[src/rtl/branch_predictor.sv]
// Direct-mapped branch target buffer with 2-bit saturating direction counters.
// Lookup is purely combinational on fetch_pc; training happens on the clock
// edge from branches resolved in the memory stage. Two saturating counters
// keep statistics on resolved branches and mispredictions.
//
// Update interface: upd_en is a single-cycle qualifier with no back-pressure.
// When upd_en is high on a rising CLK edge, upd_pc/upd_taken/upd_target/
// upd_mispred are consumed on that edge; when it is low they are ignored.
// flush is an independent qualifier sampled on the same edge.
module branch_predictor #(
  parameter int ENTRIES = 8,
  // Width of the statistics counters; they saturate at all-ones of this
  // width and are zero-extended onto the 32-bit outputs.
  parameter int STAT_W  = 32
) (
  input  logic        CLK,
  input  logic        RST,
  input  logic [31:0] fetch_pc,
  output logic        pred_taken,
  output logic [31:0] pred_addr,
  input  logic        upd_en,
  input  logic [31:0] upd_pc,
  input  logic        upd_taken,
  input  logic [31:0] upd_target,
  input  logic        upd_mispred,
  input  logic        flush,
  output logic [31:0] branch_cnt,
  output logic [31:0] mispred_cnt
);

  localparam int IDX_W = $clog2(ENTRIES);
  localparam int TAG_W = 32 - IDX_W - 2;

  localparam logic [1:0] CTR_SNT = 2'b00;
  localparam logic [1:0] CTR_WNT = 2'b01;
  localparam logic [1:0] CTR_WT  = 2'b10;
  localparam logic [1:0] CTR_ST  = 2'b11;

  // Entry storage
  logic [ENTRIES-1:0] valid_q, valid_d;
  logic [TAG_W-1:0]   tag_q    [ENTRIES];
  logic [TAG_W-1:0]   tag_d    [ENTRIES];
  logic [31:0]        target_q [ENTRIES];
  logic [31:0]        target_d [ENTRIES];
  logic [1:0]         ctr_q    [ENTRIES];
  logic [1:0]         ctr_d    [ENTRIES];

  // Statistics
  logic [STAT_W-1:0]  branch_cnt_q, branch_cnt_d;
  logic [STAT_W-1:0]  mispred_cnt_q, mispred_cnt_d;

  // Address decomposition; the two byte-offset bits take no part.
  logic [IDX_W-1:0]   f_idx;
  logic [TAG_W-1:0]   f_tag;
  logic [IDX_W-1:0]   u_idx;
  logic [TAG_W-1:0]   u_tag;
  logic               f_hit;
  logic               u_hit;
  logic               unused_low_bits;

  assign f_idx = fetch_pc[IDX_W+1:2];
  assign f_tag = fetch_pc[31:IDX_W+2];
  assign u_idx = upd_pc[IDX_W+1:2];
  assign u_tag = upd_pc[31:IDX_W+2];
  assign unused_low_bits = ^{fetch_pc[1:0], upd_pc[1:0]};

  // Lookup: reads only registered state, so an update landing this cycle is
  // not visible until the next one.
  always_comb begin
    f_hit      = valid_q[f_idx] && (tag_q[f_idx] == f_tag);
    pred_taken = f_hit && ctr_q[f_idx][1];
    pred_addr  = pred_taken ? target_q[f_idx] : (fetch_pc + 32'd4);
  end

  // Hit detection for the entry being trained.
  always_comb begin
    u_hit = valid_q[u_idx] && (tag_q[u_idx] == u_tag);
  end

  // Next-state for the entry array: train or allocate, then flush overrides
  // the valid bits while leaving tag/target/counter contents in place.
  always_comb begin
    valid_d  = valid_q;
    tag_d    = tag_q;
    target_d = target_q;
    ctr_d    = ctr_q;
    if (upd_en) begin
      if (u_hit) begin
        if (upd_taken) begin
          if (ctr_q[u_idx] != CTR_ST) begin
            ctr_d[u_idx] = ctr_q[u_idx] + 2'd1;
          end
          target_d[u_idx] = upd_target;
        end else begin
          if (ctr_q[u_idx] != CTR_SNT) begin
            ctr_d[u_idx] = ctr_q[u_idx] - 2'd1;
          end
        end
      end else begin
        valid_d[u_idx]  = 1'b1;
        tag_d[u_idx]    = u_tag;
        target_d[u_idx] = upd_target;
        ctr_d[u_idx]    = upd_taken ? CTR_WT : CTR_WNT;
      end
    end
    if (flush) begin
      valid_d = '0;
    end
  end

  // Next-state for the statistics: count every resolved branch, saturating.
  always_comb begin
    branch_cnt_d  = branch_cnt_q;
    mispred_cnt_d = mispred_cnt_q;
    if (upd_en) begin
      if (branch_cnt_q != '1) begin
        branch_cnt_d = branch_cnt_q + 1'b1;
      end
      if (upd_mispred && (mispred_cnt_q != '1)) begin
        mispred_cnt_d = mispred_cnt_q + 1'b1;
      end
    end
  end

  // State registers with asynchronous clear.
  always_ff @(posedge CLK or posedge RST) begin
    if (RST) begin
      valid_q       <= '0;
      branch_cnt_q  <= '0;
      mispred_cnt_q <= '0;
      for (int i = 0; i < ENTRIES; i++) begin
        tag_q[i]    <= '0;
        target_q[i] <= '0;
        ctr_q[i]    <= CTR_WNT;
      end
    end else begin
      valid_q       <= valid_d;
      tag_q         <= tag_d;
      target_q      <= target_d;
      ctr_q         <= ctr_d;
      branch_cnt_q  <= branch_cnt_d;
      mispred_cnt_q <= mispred_cnt_d;
    end
  end

  assign branch_cnt  = 32'(branch_cnt_q);
  assign mispred_cnt = 32'(mispred_cnt_q);

endmodule

[config.mk]
export PLATFORM = asap7
export DESIGN_NAME = branch_predictor
export DESIGN_NICKNAME = d
export VERILOG_FILES = /design/src/rtl/branch_predictor.sv
export SDC_FILE = /design/constraint.sdc
export NUM_CORES = 1
export LEC_CHECK = 0
export ABC_AREA = 1
export BUFFER_PORTS_ARGS = -buffer_cell BUFx2_ASAP7_75t_R
export CAP_MARGIN = 5
export CORE_MARGIN = 3
export CORE_UTILIZATION = 40
export CORNER = WC
export CTS_CLUSTER_DIAMETER = 20
export CTS_CLUSTER_SIZE = 40
export DETAILED_ROUTE_END_ITERATION = 7
export PLACE_DENSITY = 0.69
export SLEW_MARGIN = 10
export SYNTH_ARGS = -nofsm -noshare
export SYNTH_HDL_FRONTEND = slang
export SYNTH_SLANG_ARGS = --single-unit
[constraint.sdc]
# times in ps, capacitances in fF
create_clock -name CLK -period 5110 [get_ports CLK]
set_clock_uncertainty 20 [all_clocks]
set_input_delay 255.5 -clock CLK [delete_from_list [all_inputs] [get_ports CLK]]
set_output_delay 255.5 -clock CLK [all_outputs]
set_load 2 [all_outputs]
==> flow_summary_export.csv, run 1 <==
group,metric,value,unit
power_and_ir_drop,ir_worst_vdd,283.8,uV
clock_network,clockRootBuffer,"BUFx8",
global_route,grt_max_degree,91,
clock_network,htree_levels,1,
place,place_ws,3456,ps
timing,fin_ws,3444,ps
floorplanning,rows,136,
final_layout,drive_gt1_frac,0.1650,
setup_path,regToRegSetupSlack,4022,ps
setup_path,critical_path_arrival,1390,ps
setup_path,cp-end-kind,"output pin",
final_layout,nets,4786,
power_and_ir_drop,cellLeakagePower,5012,nW
place,hpwl,9370,um
global_route,grt_pass1_wl,20330,um
routing,drc,0,
setup_path,reg2regPathDepth,18,
floorplanning,dieWidth,43.21,um
power_and_ir_drop,p_total,280.6,uW
timing,slew_headroom,0.1257,
outcome,status,"completed",
floorplanning,start_util,0.4060,
logic_synthesis,syn_inst,4127,
routing,firstDrtPassIters,4,
logic_synthesis,yosysMostFrequentCell,"INVx1",
global_route,grt_pass1_vias,33430,
timing,period_share,0.3260,
logic_synthesis,yosysTopAreaCell,"DFFASRHQNx1",
setup_path,path_max_fanout,26,
routing,dr_total_vias,38260,
setup_path,start_kind,"input port",
timing,setup_viol,0,
power_and_ir_drop,power_density,481.0,nW/um2
timing,fmax,600.3,MHz
final_layout,post-route-util,0.4277,
routing,avgRoutedWirePerCell,2.768,um
clock_network,cts_sinks,560,
hold_path,hp-class,"flop to flop",
clock_network,ctsLongestPathBuffers,3,
logic_synthesis,ys_types,50,
clock_network,cts_tree,"built",
place,io_buffers,196,
timing,rsz0062_at_grt,"no",
floorplanning,ios,199,
logic_synthesis,yosys-top-cells-area,"DFFASRHQNx1 (38%), OAI21x1 (9.5%), NOR2x1 (8.5%), NAND2x1 (5.8%), AO21x1 (5.7%)",
clock_network,cts_buffers,18,
logic_synthesis,synth-seq-area-share,0.3833,
setup_path,r2r_start,"tag_q[10]",
floorplanning,core-area,1364,um2
routing,drtIter0Drc,871,
logic_synthesis,yosys-top-cells-count,"INVx1 (608), DFFASRHQNx1 (560), NOR2x1 (541), OAI21x1 (449), NAND2x1 (365)",
routing,routed_wl,13910,um
flow_run,drv_cap,0,
clock_network,clk_pin_slew,35,ps
timing,tns,0,ps
final_layout,diodes,0,
floorplanning,die_h,43.21,um
final_layout,syn_to_final_growth,5.341,%
setup_path,critPathRequiredTime,4835,ps
hold_path,whs_path_depth,1,
setup_path,path_class,"input port to output pin",
logic_synthesis,syn_avg_cell_area,0.1342,um2
timing,finalCriticalPeriod,1666,ps
timing,hold_viol,0,
logic_synthesis,synth_top_flop_cell,"DFFASRHQNx1",
global_route,overflow,0,
hold_path,hold_path_end,"branch_cnt[17]",
logic_synthesis,yosys_warnings,1,
global_route,track_usage,0.08657,
logic_synthesis,ys_ff_latch,560,
clock_network,clock_latency,151,ps
clock_network,cts_setup_buffers,0,
logic_synthesis,netlist_area,553.9,um2
logic_synthesis,synth_top_area_frac,0.3833,
place,gp_congestion,0.5746,
logic_synthesis,synthArstFlopShare,1.000,
routing,drt-vias-per-instance,7.610,
hold_path,hold_start,"branch_cnt[17]",
routing,ant_nets,0,
floorplanning,design.die.area,1867,um2
clock_network,cts_resized,0,
timing,max_slew.worst_pin.slew,279.8,ps
setup_path,r2r_end,"target_q[215]",
timing,maxSlewViolCount,0,
clock_network,ctsHoldBuffers,0,
==> metal layers <==
metal	global-route usage	vias to the layer above	routed length, um	share of wire
M7	0	-	0	0
M6	0	0	8	0.00058
M5	0.01604	2	415	0.030
M4	0.01844	222	1650	0.12
M3	0.1840	2448	7039	0.51
M2	0.2002	21790	4799	0.34
M1	-	13800	-	-
==> worst max path at each step <==
stage	end	slack (ps)	start	cells past startpoint
2_1_floorplan	ctr_q[0]	1428	RST	1
3_3_place_gp	pred_addr[5]	3462	fetch_pc[3]	19
3_5_place_dp	pred_addr[5]	3456	fetch_pc[3]	19
4_1_cts	pred_addr[5]	3454	fetch_pc[3]	19
5_1_grt	pred_addr[4]	3417	fetch_pc[3]	19
6_report	pred_addr[2]	3444	fetch_pc[3]	19
==> metrics by stage <==
stage	hold slack (ps)	instance area, um2	cells
detailed placement	64.85	575.8	5001
floorplan	61.01	578.3	4686
global placement	64.60	575.8	5001
finish	63.13	583.5	5027
global route	67.52	583.5	5027
CTS	64.41	582.6	5023
==> cell usage in the layout, fill, tap and decap left out, types with 8 or more instances in the layout <==
cell type,n
NAND3x1,59
NOR2x2,23
INVx1,606
AND2x2,56
AOI21x1,130
NOR2x1,541
OA22x2,38
OR4x1,8
BUFx16f,17
AO21x1,363
DFFASRHQNx1,560
NAND2x1,365
AND3x1,70
AOI22x1,24
AO221x1,44
OAI21x1,449
OR3x1,49
NOR3x1,31
NAND2x2,79
OA211x2,21
BUFx2,221
OAI22x1,23
BUFx5,14
TIEHIx1,560
AND4x1,8
BUFx3,17
XOR2x2,79
OA21x2,84
AO21x2,80
AO22x1,8
==> state kept, by name (all words and copies together) (netlist names) <==
register and cells:
tag_q 216, branch_cnt 32, mispred_cnt 32, target_q 256
ctr_q 16, valid_q 8
==> logic make-up (layout without fill, tap and decap cells) <==
| family | Yosys count | after routing | share of synthesized area |
|---|---|---|---|
| and+or+nand+nor | 1318 | 1318 | 0.2337 |
| AOI/OAI and AO/OA | 1267 | 1267 | 0.2508 |
| xor gates and xnor gates | 84 | 84 | 0.02432 |
| DFF | 560 | 560 | 0.3833 |
| other | 1 | 560 | 0.00007897 |
| buffers and inverters | 897 | 897 | 0.1078 |
==> final cells by class <==
type | instances | area (um2)
clock buffers | 18 | 5.336
repair buffers | 259 | 20.63
inverters | 616 | 27.44
clock inverters | 4 | 1.502
fillers | 6688 | 780.7
tie cells | 560 | 24.49
multi-input cells | 2669 | 281.8
flip-flops and latches | 560 | 212.3
well taps | 341 | 9.944
==> worst max-delay path: stages <==
cell and delay (ps):
BUFx2 27, BUFx2 98, INVx8 56, NAND2x2 129, BUFx2 159, NOR2x1 45
OR3x1 59, AND3x1 38, NOR2x1 21, NAND2x1 18, NOR2x1 20, NAND2x1 21
INVx1 25, NAND2x2 39, NOR2x2 95, BUFx2 130, NAND2x1 35, NAND2x1 35
BUFx2 40
==> power breakdown <==
group,switching [mW],internal [mW],total [mW]
sequential,0.0146,0.109,0.125
clock,0.0336,0.0187,0.0524
combinational,0.0562,0.0435,0.103
No activity file was read; power rests on OpenSTA's default activity.
==> run 2: changes to the inputs <==
==> constraint.sdc (replaced) <==
# times in ps, capacitances in fF
create_clock -name CLK -period 1585 [get_ports CLK]
set_clock_uncertainty 20 [all_clocks]
set_input_delay 79.25 -clock CLK [delete_from_list [all_inputs] [get_ports CLK]]
set_output_delay 79.25 -clock CLK [all_outputs]
set_load 2 [all_outputs]
==> flow_summary_export.csv, run 2 (same netlist as run 1, synthesis figures left out) <==
group,metric,value,unit
floorplanning,design.die.area,1867,um2
setup_path,cp-end-kind,"output pin",
final_layout,diodes,0,
clock_network,clock_latency,153,ps
place,dpl-instance-area,576.4,um2
final_layout,syn_to_final_growth,6.675,%
timing,setup_viol,0,
flow_run,drv_cap,0,
setup_path,critPathRequiredTime,1486,ps
power_and_ir_drop,ir_worst_vdd,883.5,uV
hold_path,hold_start,"upd_pc[28]",
clock_network,cts_setup_buffers,0,
timing,finalCriticalPeriod,1212,ps
final_layout,largest_register_ffs,256,
place,gp_congestion,0.5768,
hold_path,hp-class,"input port to flop",
power_and_ir_drop,power_density,1518,nW/um2
timing,worst_hold_slack,7.003,ps
power_and_ir_drop,p_int,554.7,uW
setup_path,start_kind,"input port",
clock_network,cts_sinks,560,
place,io_buffers,196,
routing,ant_nets,0,
timing,fmax,825.2,MHz
power_and_ir_drop,comb_power_share,0.367,
clock_network,clockRootBuffer,"BUFx8",
timing,period_share,0.7646,
setup_path,crit_slowest_cell,"BUFx5",
setup_path,path_max_fanout,39,
setup_path,startpoint,"fetch_pc[3]",
floorplanning,ios,199,
setup_path,critical_path_arrival,1113,ps
final_layout,drive_gt1_frac,0.1822,
timing,rsz0062_at_grt,"no",
power_and_ir_drop,clkPwrFrac,0.187,
place,hpwl,9339,um
power_and_ir_drop,switchingPower,337.0,uW
final_layout,reg.largest.list,"target_q (256), tag_q (216)",
final_layout,layout_commonest_cell,"INVx1",
floorplanning,dieWidth,43.21,um
setup_path,crit_path_max_incr_delay,134,ps
routing,avgRoutedWirePerCell,2.735,um
global_route,overflow,0,
final_layout,final-instance-count-excl-fill,5126,
timing,maxSlewViolCount,0,
routing,firstDrtPassIters,4,
floorplanning,core-area,1364,um2
clock_network,ctsLongestPathBuffers,3,
floorplanning,rows,136,
setup_path,cp_common_cell,"NAND2x1",
final_layout,post-route-util,0.4331,
global_route,grt_pass1_wl,20590,um
timing,slew_headroom,0.1623,
clock_network,clk_pin_slew,43,ps
setup_path,path_class,"input port to output pin",
routing,routed_wl,14020,um
final_layout,multiInputGateArea,281.8,um2
power_and_ir_drop,swShare,0.3758,
global_route,grt_max_degree,77,
clock_network,htree_levels,1,
power_and_ir_drop,pwr-share-seq,0.446,
routing,drt-vias-per-instance,7.559,
final_layout,fillCellCount,6801,
setup_path,cp.buffers_inverters,7,
setup_path,crit_chain,"BUFx2 > BUFx2 > NAND2x2 > BUFx5 > OA21x2 > AND3x1 > OR3x1 > INVx1 > NOR2x1 > NAND2x1 > NOR2x1 > NAND2x1 > INVx1 > NAND2x2 > NOR2x2 > BUFx3 > NAND2x1 > NAND2x1 > BUFx2",
timing,tns,0,ps
global_route,track_usage,0.08761,
power_and_ir_drop,p_total,896.8,uW
timing,hold_viol,0,
timing,fin_ws,373.2,ps
global_route,grt_pass1_vias,33880,
final_layout,stdcell_area,590.9,um2
routing,dr_total_vias,38750,
final_layout,nets,4884,
routing,drc,0,
power_and_ir_drop,cellLeakagePower,5133,nW
place,place_ws,388.0,ps
setup_path,cpLargestDelayFamily,"simple AND/OR/NAND/NOR gates",
final_layout,top_register,"target_q",
timing,max_slew.worst_pin.slew,268.1,ps
clock_network,cts_tree,"built",
floorplanning,die_h,43.21,um
clock_network,cts_buffers,18,
final_layout,final_cell_mix,"INVx1 (606), DFFASRHQNx1 (560), TIEHIx1 (560), NOR2x1 (541), OAI21x1 (449)",
setup_path,r2r_start,"tag_q[126]",
floorplanning,start_util,0.4060,
outcome,status,"completed",
final_layout,ff_latch_area,212.3,um2
place,placedCellCount,5006,
routing,drtIter0Drc,731,
run 2: power by group through the flow:
stage / registers (mW) / clock network (mW) / logic [mW]
CTS: 0.400 / 0.170 / 0.328
global placement: 0.407 / 0 / 0.320
global route: 0.404 / 0.178 / 0.347
floorplan: 0.404 / 0 / 0.287
detailed placement: 0.407 / 0 / 0.323
finish: 0.400 / 0.168 / 0.329
run 2: area by class of cell:
type	count	area share
Clock buffer	18	0.009031
Clock inverter	5	0.002196
Inverter	616	0.04661
Multi-Input combinational cell	2669	0.4770
Sequential cell	560	0.3593
Tap cell	341	0.01683
Tie cell	560	0.04145
Timing Repair Buffer	357	0.04760
run 2: per-layer routing:
metal  global-route usage  wire (um)
M7                      0          0
M6                      0          3
M5                0.01526        401
M4                0.01712       1676
M3                 0.1869       7139
M2                 0.2042       4799
run 2: worst paths after layout:
check	end	slack, ps	cells past startpoint
min in group asynchronous	tag_q[1]	29	5
setup reg to reg	target_q[220]	691	17
hold / removal	tag_q[104]	7	4
hold reg to reg	branch_cnt[17]	65	1
max in group asynchronous	mispred_cnt[21]	1228	6
setup / recovery	pred_addr[6]	373	19
run 2: worst min-delay path, stage by stage:
cell    delay (ps)
BUFx2           23
BUFx2           30
BUFx2           40
AO21x1          36
run 2: repair_timing:
item	CTS	global route
endpoints found under the hold margin	550	3
setup endpoints to repair	0	0
hold buffers	92	1
==> run 3: changes to the inputs <==
--- a/config.mk
+++ b/config.mk
@@ -14,7 +14,7 @@
 export CTS_CLUSTER_DIAMETER = 20
 export CTS_CLUSTER_SIZE = 40
 export DETAILED_ROUTE_END_ITERATION = 7
-export PLACE_DENSITY = 0.69
+export PLACE_DENSITY = 0.71
 export SLEW_MARGIN = 10
 export SYNTH_ARGS = -nofsm -noshare
 export SYNTH_HDL_FRONTEND = slang
==> constraint.sdc (replaced) <==
# times in ps, capacitances in fF
create_clock -name CLK -period 1076 [get_ports CLK]
set_clock_uncertainty 20 [all_clocks]
set_input_delay 53.8 -clock CLK [delete_from_list [all_inputs] [get_ports CLK]]
set_output_delay 53.8 -clock CLK [all_outputs]
set_load 2 [all_outputs]
==> flow_summary_export.csv, run 3 (same netlist as run 1, synthesis figures left out) <==
group,metric,value,unit
floorplanning,design.die.area,1867,um2
clock_network,ctsLongestPathBuffers,3,
place,io_buffers,196,
outcome,status,"completed",
setup_path,cp-end-kind,"output pin",
timing,tns,0,ps
setup_path,critPathRequiredTime,1002,ps
clock_network,clockRootBuffer,"BUFx8",
routing,avgRoutedWirePerCell,2.673,um
setup_path,start_kind,"input port",
timing,finalCriticalPeriod,941.1,ps
power_and_ir_drop,power_density,2226,nW/um2
floorplanning,start_util,0.4060,
clock_network,cts_buffers,19,
final_layout,syn_to_final_growth,8.513,%
floorplanning,ios,199,
setup_path,path_class,"input port to output pin",
floorplanning,rows,136,
routing,drc,0,
power_and_ir_drop,cellLeakagePower,5303,nW
floorplanning,dieWidth,43.21,um
power_and_ir_drop,p_total,1.338,mW
clock_network,clk_pin_slew,41,ps
timing,period_share,0.8746,
timing,rsz0062_at_grt,"no",
setup_path,critical_path_arrival,867,ps
place,hpwl,9575,um
hold_path,hp-class,"input port to flop",
setup_path,regToRegSetupSlack,269,ps
setup_path,crit_path_max_incr_delay,90,ps
clock_network,htree_levels,1,
routing,ant_nets,0,
setup_path,cp-endpoint,"pred_addr[5]",
setup_path,r2r_start,"tag_q[55]",
place,gp_congestion,0.5887,
final_layout,final_cell_mix,"INVx1 (606), DFFASRHQNx1 (560), TIEHIx1 (560), NOR2x1 (541), OAI21x1 (449)",
setup_path,cp_common_cell,"BUFx2",
timing,slew_headroom,0.1584,
global_route,track_usage,0.08760,
timing,setup_viol,0,
global_route,grt_pass1_wl,20700,um
routing,firstDrtPassIters,4,
floorplanning,die_h,43.21,um
setup_path,r2r_end,"tag_q[106]",
flow_run,drv_cap,0,
final_layout,reg.largest.list,"target_q (256), tag_q (216)",
final_layout,layout_commonest_cell,"INVx1",
timing,maxSlewViolCount,0,
timing,max_slew.worst_pin.slew,269.3,ps
final_layout,largest_register_ffs,256,
clock_network,clock_latency,151,ps
power_and_ir_drop,ir_worst_vdd,1324,uV
final_layout,post-route-util,0.4406,
final_layout,drive_gt1_frac,0.2016,
clock_network,cts_sinks,560,
global_route,grt_max_degree,83,
final_layout,top_register,"target_q",
routing,routed_wl,14010,um
clock_network,cts_setup_buffers,0,
setup_path,path_max_fanout,18,
routing,drtIter0Drc,855,
routing,dr_total_vias,39530,
setup_path,cp.buffers_inverters,6,
final_layout,nets,5001,
setup_path,cpLargestDelayFamily,"simple AND/OR/NAND/NOR gates",
global_route,grt_pass1_vias,34810,
timing,hold_viol,0,
timing,fmax,1063,MHz
final_layout,diodes,0,
setup_path,crit_slowest_cell,"NOR2x2",
floorplanning,core-area,1364,um2
clock_network,cts_tree,"built",
setup_path,cp.depth,18,
setup_path,reg2regPathDepth,17,
routing,drt-vias-per-instance,7.540,
global_route,overflow,0,
setup_path,startpoint,"fetch_pc[2]",
setup_path,crit_chain,"BUFx2 > INVx5 > NOR2x2 > BUFx6f > AOI22x1 > OA21x2 > AND2x2 > OR3x2 > NAND3x1 > NOR2x1 > INVx2 > NOR2x1 > NAND2x2 > NOR2x2 > BUFx2 > NAND2x1 > NAND2x1 > BUFx2",
clock_network,ctsHoldBuffers,179,
run 3: cell types whose count changed in the layout (fill, tap and decap cells not counted), sizes merged:
cell     previous run  this run
BUF               375       492
INV               619       617
CKINVDC             2         3
run 3: power breakdown:
part | total [mW] | internal [mW] | switching (mW)
sequential | 0.589 | 0.518 | 0.0696
clock | 0.256 | 0.0937 | 0.162
combinational | 0.493 | 0.216 | 0.272
run 3: worst min-delay path by stage:
stage,start,endpoint,slack [ps],cells past startpoint
after floorplan,branch_cnt[17],branch_cnt[17],61,1
after global placement,branch_cnt[17],branch_cnt[17],64,1
after detailed placement,branch_cnt[17],branch_cnt[17],67,1
after CTS,upd_target[11],target_q[11],0.8,4
after global routing,flush,valid_q[4],4,5
final,flush,valid_q[5],8,5
run 3: metrics by stage:
step | hold WS, ps | setup WS [ps] | area, um2 | std cells
global placement | 64.49 | 140.5 | 580.0 | 5036
finish | 8.171 | 134.9 | 601.0 | 5242
CTS | 0.8011 | 137.8 | 600.4 | 5238
global route | 4.088 | 112.4 | 601.0 | 5242
detailed placement | 66.54 | 137.5 | 580.0 | 5036
floorplan | 61.01 | 142.2 | 578.4 | 4686
run 3: layout make-up:
type / instances / area (um2)
tie: 560 / 24.49
sequential: 560 / 212.3
fill: 6728 / 763.2
multi-input combinational: 2669 / 281.8
clock buffer: 19 / 5.657
timing repair buffer: 473 / 37.67
tap: 341 / 9.944
inverter: 616 / 27.57
clock inverter: 4 / 1.575
run 3: metal layers:
metal  part of all wire  vias to the layer above  wire, um  GRT usage
M1                    -                    14230         -          -
M2                 0.34                    22230      4719     0.2033
M3                 0.51                     2785      7109     0.1877
M4                 0.13                      276      1791    0.01771
M5                0.027                        8       382    0.01438
M6              0.00029                        2         4          0
M7              0.00036                        -         5  0.0002963
run 3: worst register-to-register path, stage by stage (launching register included):
cell and delay, ps:
DFFASRHQNx1 103, INVx1 36, NAND2x2 23, AOI21x1 24
OAI21x1 35, INVx1 23, OAI21x1 23, NAND2x1 29
NAND2x1 29, NOR2x1 27, NAND2x2 25, NOR2x2 35
NAND2x2 63, AND3x2 92, BUFx3 88, NOR2x1 61
AO21x1 39, BUFx2 29
